[src/rtl/square_accumulator.sv]
// rtl/square_accumulator.sv - frame accumulator of squared samples emitting sum and mean per 2^LOG2_COUNT samples
// Optional running-peak output enabled by defining SQUARE_ACCUMULATOR_PEAK_EN.
module square_accumulator #(
  parameter int WIDTH      = 16,
  parameter int LOG2_COUNT = 4
) (
  input  logic                        clk_in,
  input  logic                        rst_in,
  input  logic [WIDTH-1:0]            sample_in,
  input  logic                        sample_valid_in,
  input  logic                        clear_in,
  output logic [WIDTH+LOG2_COUNT-1:0] sum_out,
  output logic [WIDTH-1:0]            mean_out,
  output logic                        valid_out,
`ifdef SQUARE_ACCUMULATOR_PEAK_EN
  output logic [WIDTH-1:0]            peak_out,
`endif
  output logic [LOG2_COUNT-1:0]       count_out
);

  localparam int SUM_W = WIDTH + LOG2_COUNT;
  localparam logic [LOG2_COUNT-1:0] LAST_IDX = {LOG2_COUNT{1'b1}};

  logic [SUM_W-1:0] acc;
  logic [SUM_W-1:0] next_sum;
  logic             accept;
  logic             last_sample;

  assign accept      = sample_valid_in & ~clear_in;
  assign last_sample = (count_out == LAST_IDX);
  // Accumulator is wide enough for a full frame of all-ones samples.
  assign next_sum    = acc + {{LOG2_COUNT{1'b0}}, sample_in};

  always_ff @(posedge clk_in) begin
    if (rst_in) begin
      acc       <= '0;
      count_out <= '0;
      sum_out   <= '0;
      mean_out  <= '0;
      valid_out <= 1'b0;
    end else begin
      valid_out <= 1'b0;
      if (clear_in) begin
        acc       <= '0;
        count_out <= '0;
      end else if (accept) begin
        count_out <= count_out + 1'b1;
        if (last_sample) begin
          acc       <= '0;
          sum_out   <= next_sum;
          mean_out  <= next_sum[SUM_W-1:LOG2_COUNT];
          valid_out <= 1'b1;
        end else begin
          acc <= next_sum;
        end
      end
    end
  end

`ifdef SQUARE_ACCUMULATOR_PEAK_EN
  logic [WIDTH-1:0] run_peak;
  logic [WIDTH-1:0] next_peak;

  assign next_peak = (sample_in > run_peak) ? sample_in : run_peak;

  always_ff @(posedge clk_in) begin
    if (rst_in) begin
      run_peak <= '0;
      peak_out <= '0;
    end else if (clear_in) begin
      run_peak <= '0;
    end else if (accept) begin
      if (last_sample) begin
        run_peak <= '0;
        peak_out <= next_peak;
      end else begin
        run_peak <= next_peak;
      end
    end
  end
`endif

endmodule

[config.mk]
export PLATFORM = asap7
export DESIGN_NAME = square_accumulator
export DESIGN_NICKNAME = d
export VERILOG_FILES = /design/src/rtl/square_accumulator.sv
export SDC_FILE = /design/constraint.sdc
export NUM_CORES = 1
export LEC_CHECK = 0
export BUFFER_PORTS_ARGS = -buffer_cell BUFx2_ASAP7_75t_R
export CELL_PAD_IN_SITES_DETAIL_PLACEMENT = 1
export CELL_PAD_IN_SITES_GLOBAL_PLACEMENT = 1
export CORE_MARGIN = 3
export CORE_UTILIZATION = 40
export CORNER = BC
export CTS_CLUSTER_SIZE = 14
export DETAILED_ROUTE_END_ITERATION = 8
export HOLD_SLACK_MARGIN = 8.0
export PLACE_DENSITY = 0.73
export SKIP_LAST_GASP = 1
export SLEW_MARGIN = 20
export SYNTH_ARGS = -nofsm -noshare
export SYNTH_HDL_FRONTEND = slang
export SYNTH_SLANG_ARGS = --single-unit
[constraint.sdc]
# times in ps, capacitances in fF
create_clock -name clk_in -period 350 [get_ports clk_in]
set_input_delay 105 -clock clk_in [delete_from_list [all_inputs] [get_ports clk_in]]
set_output_delay 105 -clock clk_in [all_outputs]
set_load 0.5 [all_outputs]
==> run metrics, run 1 <==
most common cell in the netlist=INVx1; RSZ-0062 raised after global routing=no; max capacitance violation total=0; Hold Startpoint=sum_out[16]$_SDFFE_PP0P_; worst-margin pin slew=116 ps; internal power contribution=0.310 mW; post-route clock skew=2.99 ps; cell chosen for the clock root=BUFx4; number of core rows=39; height of the die=around 17 um; Critical Path AT=around 330 ps; Power per Cell Area=8160 mW/mm^2; cell taking the most area after synthesis=DFFHQNx1; biggest area contributors in the synthesized netlist=DFFHQNx1, XNOR2x2, AND2x2, BUFx2, OA211x2; final number of max-transition violations=0; total DRC errors in the routed layout=0; Skew-Pair Late Insertion Delay=45 ps; Starting Density=41.1%; routability congestion estimate from global placement=0.532; tightest hold margin=between 40 and 50 ps; slew margin rel.=63.8%; Vias=approximately 3,500; CTS H-Tree Depth=2; commonest cells in the netlist=INVx1, DFFHQNx1, AND2x2; Total Wirelength=1160 um; full die area=282 um^2; number of hold-repair buffers added at the cts stage=0; Diodes inserted=0; Area Overhead vs Synth=12.3%; worst setup timing slack at the placement stage=10.7 ps; VDD IR max=4.13 mV; global routing usage summed across all routing layers=4.87%; vias in the first global route=~3,300; Cell Area, Synth=~46 um^2; commonest register cell after synthesis=DFFHQNx1; HPWL after DPL=between 800 and 900 um; upper clock frequency limit=3.46 GHz; post-detailed-route via-to-cell ratio=6.86; Setup Buffers After CTS=0; timing startpoint of the critical path=sample_in[0]; fraction of final layout cells with drive strength greater than 1=a little under half; power consumption=0.426 mW; kind of end point of the critical path=register; syn_nets=407; Leak Pwr=36.7 nW; sequential element share of the synthesized area=28.2%; Final Hold Viols=0; number of gates resized after CTS=0; part of the cycle the worst path needs=82.6%; PnR worst setup slack=60.7 ps; Antenna Nets Post-Route=0; net total in the final layout=445; worst min-delay path category=register to register; DP Cell Count=495; part of the power in registers=46.3%; r2r startpoint=acc[0]$_SDFFE_PP0P_; first drt pass iteration count=3; async set or reset register ratio after synthesis=0%; clock-pin slew on the worst setup and hold paths=22 ps; Top Ports=61; Post-Syn Area per Cell=0.120 um^2; core region area=around 110 um^2; Net Sw Power=0.116 mW; Finished Layout Cells=503; share of power burned in combinational logic=18.4%; TNS Setup=0 ps; Final Util=between 40% and 50%; wire length of the first global-routing pass=1770 um; data required time of the critical path=386 ps; Clk pwr share=35.2%; YS warnings=1; summed area of non-filler cells in the final layout=52.2 um^2; area share of the leading cell type in the synthesized netlist=28.2%; Critical Path Start Type=input port; number of unique standard cell types used by synthesis=37; detailed-route wire length per cell=2.30 um; overall overflow remaining after global route=0; detailed router's first-iteration violation count=36; minimum clock period after layout=approximately 290 ps; maximum clock insertion buffer count=2; critical path type=input port to register; count of endpoints failing setup in the final report=0; maximum fanout count along the critical path=4; number of input and output port buffers inserted=60; maximum number of pins on one net before global-route repair=22; synthesis-stage register bit count=between 40 and 50; clock tree from TritonCTS=done; number of instances in the synthesized netlist=386; Num CTS Buffers=5; placement-stage cell area=a little over 50 um^2; status=completed; Net Sw Frac=27.2%; die outline width=16.8 um; Clock Sinks=45
-- critical path: stages --
cell and delay, ps:
BUFx2 12, AND2x2 15, FAx1 22, INVx1 11
MAJx2 23, OA211x2 23, OR3x2 30, AO21x2 26
OR3x1 21, OA211x2 28, NOR2x1 7
-- per-layer routing --
layer | share of wire [%] | GRT usage [%] | vias to the layer above | wire length, um
M7 | 0 | 0 | - | 0
M6 | 0 | 0 | 0 | 0
M5 | 4.7 | 1.63 | 0 | 54
M4 | 9.8 | 2.17 | 38 | 114
M3 | 44 | 9.13 | 152 | 510
M2 | 41 | 10.8 | 1892 | 479
M1 | - | - | 1368 | -
-- worst paths after layout --
kind / to / cells after the start / slack (ps)
hold / removal: sum_out[16]$_SDFFE_PP0P_ / 2 / 46
hold reg to reg: sum_out[16]$_SDFFE_PP0P_ / 2 / 46
setup reg to reg: acc[12]$_SDFFE_PP0P_ / 11 / 72
setup / recovery: acc[12]$_SDFFE_PP0P_ / 11 / 61
-- logic make-up (layout without fill, tap and decap cells) --
| group | Yosys count | count (layout) | share of synthesized area (%) |
|---|---|---|---|
| AOI/OAI and AO/OA | 90 | 90 | 23.0 |
| xor gates and xnor gates | 35 | 35 | 12.1 |
| adders and majority gates | 7 | 7 | 2.13 |
| buffers and inverters | 86 | 125 | 10.2 |
| DFF | 45 | 45 | 28.2 |
| and+or+nand+nor | 123 | 123 | 24.3 |
-- area by class of cell --
| type | count | area (um^2) |
|---|---|---|
| sequential | 45 | 13.1 |
| fill | 793 | 61.0 |
| clock buffer | 6 | 0.948 |
| clock inverter | 2 | 0.175 |
| tap | 78 | 2.27 |
| inverter | 53 | 2.35 |
| timing repair buffer | 64 | 4.72 |
| multi-input combinational | 255 | 28.6 |
-- power by group through the flow --
| stage | registers, mW | clock network [mW] | logic [mW] |
|---|---|---|---|
| after floorplan | 0.205 | 0 | 0.0638 |
| after global placement | 0.205 | 0 | 0.0779 |
| after detailed placement | 0.205 | 0 | 0.0783 |
| after CTS | 0.197 | 0.154 | 0.0787 |
| after global routing | 0.197 | 0.159 | 0.0817 |
| final | 0.197 | 0.150 | 0.0785 |
-- cell usage in the layout (no fill, tap or decap), drive strengths merged, types with 3 or more instances in the layout --
cell type / synthesis / routed
OA21: 9 / 9
OR2: 12 / 12
AOI21: 5 / 5
NAND2: 13 / 13
AO22: 9 / 9
AND2: 35 / 35
NOR2: 14 / 14
AO21: 26 / 26
AND4: 11 / 11
BUF: 33 / 70
AND3: 19 / 19
AND5: 3 / 3
DFFHQN: 45 / 45
MAJ: 6 / 6
AO221: 6 / 6
XNOR2: 33 / 33
OR3: 10 / 10
OA211: 20 / 20
INV: 53 / 55
NAND3: 3 / 3
-- flip-flops by register name, summed over array words and instances (netlist names) --
signal     count
acc           20
valid_out      1
sum_out       20
count_out      4
Note: power is estimated with default switching activity, not from simulation.
==> run 2: changes to the inputs <==
==> constraint.sdc (replaced) <==
# times in ps, capacitances in fF
create_clock -name clk_in -period 290 [get_ports clk_in]
set_input_delay 87 -clock clk_in [delete_from_list [all_inputs] [get_ports clk_in]]
set_output_delay 87 -clock clk_in [all_outputs]
set_load 0.5 [all_outputs]
==> run 2 against run 1 <==
Register-to-register slack worse by 59 ps. Clock skew up 0.24 ps. Non-clock buffer count up 23. Sequential share of layout area down 1.1 points. Critical path depth unchanged. Global-route usage up 0.10 points. First-iteration DRC count up 150%. Cell count up 4.6%. Die area unchanged. Via count up 4.1%. Largest cell class unchanged. Highest routed layer unchanged.
==> run metrics, run 2 (synthesis gave the netlist of run 1 again) <==
fraction of final layout cells with drive strength greater than 1=~49%; core region area=113 um^2; power consumption=0.558 mW; Finished Layout Cells=approximately 530; final number of max-transition violations=0; upper clock frequency limit=3.61 GHz; minimum clock period after layout=277 ps; DP Cell Count=~520; maximum fanout count along the critical path=4; Setup Buffers After CTS=0; Vias=3,593; count of endpoints failing setup in the final report=0; largest registers ranked by flip-flop count=acc (20), sum_out (20), count_out (4); kind of end point of the critical path=register; M4 Wirelength=121 um; Skew-Pair Late Insertion Delay=44 ps; Critical Path AT=313 ps; clock-pin slew on the worst setup and hold paths=between 20 and 25 ps; Final Hold Viols=0; HPWL after DPL=937 um; commonest non-fill, non-tap cells in the layout=BUFx2, INVx1, DFFHQNx1; full die area=282 um^2; data required time of the critical path=around 330 ps; Critical Path Start Type=register; detailed-route wire length per cell=2.25 um; detailed router's first-iteration violation count=89; Starting Density=approximately 40%; number of hold-repair buffers added at the cts stage=0; RSZ-0062 raised after global routing=no; summed area of non-filler cells in the final layout=54.6 um^2; slew margin rel.=68.7%; overall overflow remaining after global route=0; worst min-delay path category=register to register; share of power burned in combinational logic=18.3%; post-route clock skew=about 3.2 ps; worst-margin pin slew=100 ps; cell chosen for the clock root=BUFx4; Num CTS Buffers=5; number of core rows=39; part of the power in registers=between 40 and 50%; number of gates resized after CTS=0; most common cell after layout, fill and taps aside=BUFx2; Leak Pwr=around 39 nW; part of the cycle the worst path needs=95.5%; wire length on M3=531 um; M2 routed wirelength after detailed routing=477 um; status=completed; Top Ports=just over 60; placement-stage cell area=53.2 um^2; max capacitance violation total=0; Total Wirelength=1180 um; CTS H-Tree Depth=2; total DRC errors in the routed layout=0; net total in the final layout=between 400 and 500; Diodes inserted=0; Net Sw Frac=24.4%; routability congestion estimate from global placement=0.532; clock tree from TritonCTS=done; height of the die=16.8 um; vias in the first global route=between 3,000 and 4,000; Net Sw Power=0.136 mW; internal power contribution=~0.42 mW; Clock Sinks=45; die outline width=16.8 um; PnR worst setup slack=13.0 ps; Power per Cell Area=10,200 mW/mm^2; worst setup timing slack at the placement stage=-26.1 ps; first drt pass iteration count=4; Antenna Nets Post-Route=0; Area Overhead vs Synth=17.5%; number of input and output port buffers inserted=60; maximum clock insertion buffer count=2; TNS Setup=0 ps; maximum number of pins on one net before global-route repair=22; VDD IR max=roughly 3.8 mV; post-detailed-route via-to-cell ratio=6.83; Clk pwr share=approximately two fifths; wire length of the first global-routing pass=around 1800 um; critical path type=register to register; global routing usage summed across all routing layers=4.97%
-- run 2: path summary, 6_finish.rpt --
path,from,end,slack [ps],cells past startpoint
worst min register to register,acc[19]$_SDFFE_PP0P_,acc[19]$_SDFFE_PP0P_,46,1
worst max-delay path,acc[0]$_SDFFE_PP0P_,acc[12]$_SDFFE_PP0P_,13,11
worst min-delay path,acc[19]$_SDFFE_PP0P_,acc[19]$_SDFFE_PP0P_,46,1
worst max register to register,acc[0]$_SDFFE_PP0P_,acc[12]$_SDFFE_PP0P_,13,11
-- run 2: worst max-delay path, cell delays in order (launching register included) --
cell and delay [ps]:
DFFHQNx1 46, INVx1 15, AND2x4 19, FAx1 19, INVx1 11, MAJx2 24, OA211x2 22, OR3x2 30
AO21x2 26, OR3x1 20, OA211x2 26, NOR2x1 8
-- run 2: layout make-up --
cell class / instances / area, um^2
Timing Repair Buffer: 87 / 6.79
Fill cell: 799 / 58.6
Inverter: 53 / 2.35
Sequential cell: 45 / 13.1
Clock buffer: 8 / 1.41
Multi-Input combinational cell: 255 / 28.6
Tap cell: 78 / 2.27
-- run 2: metal layers --
layer | GRT usage (%) | vias to the layer above | part of all wire (%)
M7 | 0 | - | 0
M6 | 0 | 0 | 0
M5 | 1.65 | 0 | 4.2
M4 | 2.10 | 34 | 10
M3 | 9.60 | 182 | 45
M2 | 10.8 | 1963 | 40
M1 | - | 1414 | -
-- run 2: metrics by stage --
step,hold WS [ps],util (%)
6_report,46.1,48.3
3_5_place_dp,46.1,47.0
3_3_place_gp,44.9,47.0
2_1_floorplan,43.8,-
4_1_cts,46.3,48.3
5_1_grt,48.8,48.3
-- run 2: power by group through the flow --
| stage | combinational, mW | clock (mW) | sequential [mW] |
|---|---|---|---|
| 3_5_place_dp | 0.102 | 0 | 0.248 |
| 3_3_place_gp | 0.101 | 0 | 0.248 |
| 2_1_floorplan | 0.0770 | 0 | 0.247 |
| 6_report | 0.102 | 0.218 | 0.238 |
| 5_1_grt | 0.106 | 0.227 | 0.238 |
| 4_1_cts | 0.102 | 0.221 | 0.238 |
==> run 3: changes to the inputs <==
--- a/config.mk
+++ b/config.mk
@@ -5,7 +5,6 @@
 export SDC_FILE = /design/constraint.sdc
 export NUM_CORES = 1
 export LEC_CHECK = 0
-export BUFFER_PORTS_ARGS = -buffer_cell BUFx2_ASAP7_75t_R
 export CELL_PAD_IN_SITES_DETAIL_PLACEMENT = 1
 export CELL_PAD_IN_SITES_GLOBAL_PLACEMENT = 1
 export CORE_MARGIN = 3
@@ -13,8 +12,9 @@
 export CORNER = BC
 export CTS_CLUSTER_SIZE = 14
 export DETAILED_ROUTE_END_ITERATION = 8
+export DONT_BUFFER_PORTS = 1
 export HOLD_SLACK_MARGIN = 8.0
-export PLACE_DENSITY = 0.73
+export PLACE_DENSITY = 0.67
 export SKIP_LAST_GASP = 1
 export SLEW_MARGIN = 20
 export SYNTH_ARGS = -nofsm -noshare
==> run 3 against run 2 <==
Sequential share of layout area up 3.2 points. Largest power group unchanged. Wire length down 8.0%. Count of clock-buffer cells in the layout shrank 2. Cell count fell by 14%. Via count fell by 11%. Die area is the same.
==> run metrics, run 3 (synthesis gave the netlist of run 1 again) <==
Starting Density=41.1%; detailed-route wire length per cell=2.42 um; Diodes inserted=0; commonest non-fill, non-tap cells in the layout=INVx1, DFFHQNx1, AND2x2; HPWL after DPL=850 um; Max stage delay cell, worst path=DFFHQNx1; Antenna Nets Post-Route=0; Net Sw Power=0.125 mW; Clk pwr share=31.3%; VDD IR max=2.87 mV; Critical Path Start Type=register; full die area=roughly 280 um^2; kind of end point of the critical path=register; Top Ports=61; clock tree from TritonCTS=done; worst-margin pin slew=99.5 ps; height of the die=16.8 um; global routing usage summed across all routing layers=4.60%; Power per Cell Area=9770 mW/mm^2; most common cell after layout, fill and taps aside=INVx1; cell chosen for the clock root=BUFx4; Skew-Pair Late Insertion Delay=44 ps; critical path type=register to register; slew margin rel.=just under 70%; detailed router's first-iteration violation count=58; number of core rows=39; die outline width=16.8 um; RSZ-0062 raised after global routing=no; Vias=between 3,000 and 4,000; largest stage delay on the critical path=46 ps; data required time of the critical path=roughly 330 ps; critical path cell sequence=INVx1 > AND2x4 > FAx1 > INVx1 > MAJx2 > OA211x2 > OR3x2 > NAND3x1 > AO21x1 > AND4x1 > AO221x1; vias in the first global route=2,990; total DRC errors in the routed layout=0; Num CTS Buffers=5; TNS Setup=0 ps; number of stages on the worst hold path=2; CTS H-Tree Depth=2; net total in the final layout=between 300 and 400; Most Frequent Cell on Critical Path=INVx1; share of power burned in combinational logic=between 10% and 20%; Total Wirelength=1090 um; Area Overhead vs Synth=3.86%; routability congestion estimate from global placement=between 0.5 and 0.6; wire length of the first global-routing pass=1660 um; count of endpoints failing setup in the final report=0; Net Sw Frac=26.5%; overall overflow remaining after global route=0; number of gates resized after CTS=0; internal power contribution=~0.35 mW; minimum clock period after layout=roughly 270 ps; Leak Pwr=33.7 nW; final number of max-transition violations=0; Finished Layout Cells=450; clock-pin slew on the worst setup and hold paths=slightly above 20 ps; Setup Buffers After CTS=0; maximum clock insertion buffer count=2; fraction of final layout cells with drive strength greater than 1=slightly below 40%; DP Cell Count=443; part of the cycle the worst path needs=94.2%; status=completed; path depth of the worst reg2reg path=11; number of hold-repair buffers added at the cts stage=0; maximum number of pins on one net before global-route repair=22; core region area=roughly 110 um^2; Clock Sinks=45; upper clock frequency limit=3.66 GHz; Critical Path AT=around 310 ps; Final Hold Viols=0; maximum fanout count along the critical path=4; max capacitance violation total=0; post-route clock skew=2.62 ps; post-detailed-route via-to-cell ratio=7.11; worst min-delay path category=input port to register; part of the power in registers=50.6%; largest registers ranked by flip-flop count=acc (20), sum_out (20), count_out (4); first drt pass iteration count=4; number of input and output port buffers inserted=0
-- run 3: per-layer routing --
layer | vias to the layer above | GRT usage (%) | routed length [um]
M6 | 0 | 0 | 0
M7 | - | 0 | 0
M4 | 45 | 2.32 | 112
M3 | 154 | 7.87 | 454
M5 | 0 | 1.74 | 54
M2 | 1739 | 10.7 | 466
M1 | 1263 | - | -
-- run 3: final timing paths --
path                                    to            startpoint  slack [ps]
hold / removal    sum_out[16]$_SDFFE_PP0P_                rst_in          46
setup reg to reg      acc[17]$_SDFFE_PP0P_   acc[0]$_SDFFE_PP0P_          17
setup / recovery      acc[17]$_SDFFE_PP0P_   acc[0]$_SDFFE_PP0P_          17
hold reg to reg       acc[19]$_SDFFE_PP0P_  acc[19]$_SDFFE_PP0P_          46
-- run 3: worst max-delay path, delay by kind of cell, from the launching register on --
| kind | cells | cell delay (ps) |
|---|---|---|
| buffers and inverters | 2 | 26 |
| and+or+nand+nor | 4 | 92 |
| adders and majority gates | 2 | 42 |
| DFF | 1 | 46 |
| AOI/OAI and AO/OA | 3 | 58 |
-- run 3: area by class of cell --
| class | count | area [um^2] |
|---|---|---|
| timing repair buffer | 12 | 1.05 |
| sequential | 45 | 13.1 |
| inverter | 53 | 2.35 |
| clock inverter | 1 | 0.0729 |
| clock buffer | 6 | 0.744 |
| multi-input combinational | 255 | 28.6 |
| fill | 714 | 64.9 |
| tap | 78 | 2.27 |
-- run 3: stage by stage --
step	util, %	total power, mW	worst slack, ps	hold WS, ps	cell area, um^2
4_1_cts	42.6	0.475	16.2	44.3	48.3
3_3_place_gp	41.9	0.333	-9.49	45.2	47.4
3_5_place_dp	41.9	0.333	-11.9	45.9	47.4
5_1_grt	42.6	0.486	5.17	43.8	48.3
6_report	42.6	0.471	16.8	45.6	48.3
2_1_floorplan	-	0.324	-4.92	43.8	46.5
-- run 3: power groups by stage --
stage | Combinational, mW | Sequential [mW] | Clock, mW
2_1_floorplan | 0.0770 | 0.247 | 0
3_3_place_gp | 0.0853 | 0.248 | 0
3_5_place_dp | 0.0853 | 0.248 | 0
4_1_cts | 0.0855 | 0.238 | 0.151
5_1_grt | 0.0889 | 0.238 | 0.159
6_report | 0.0854 | 0.238 | 0.148
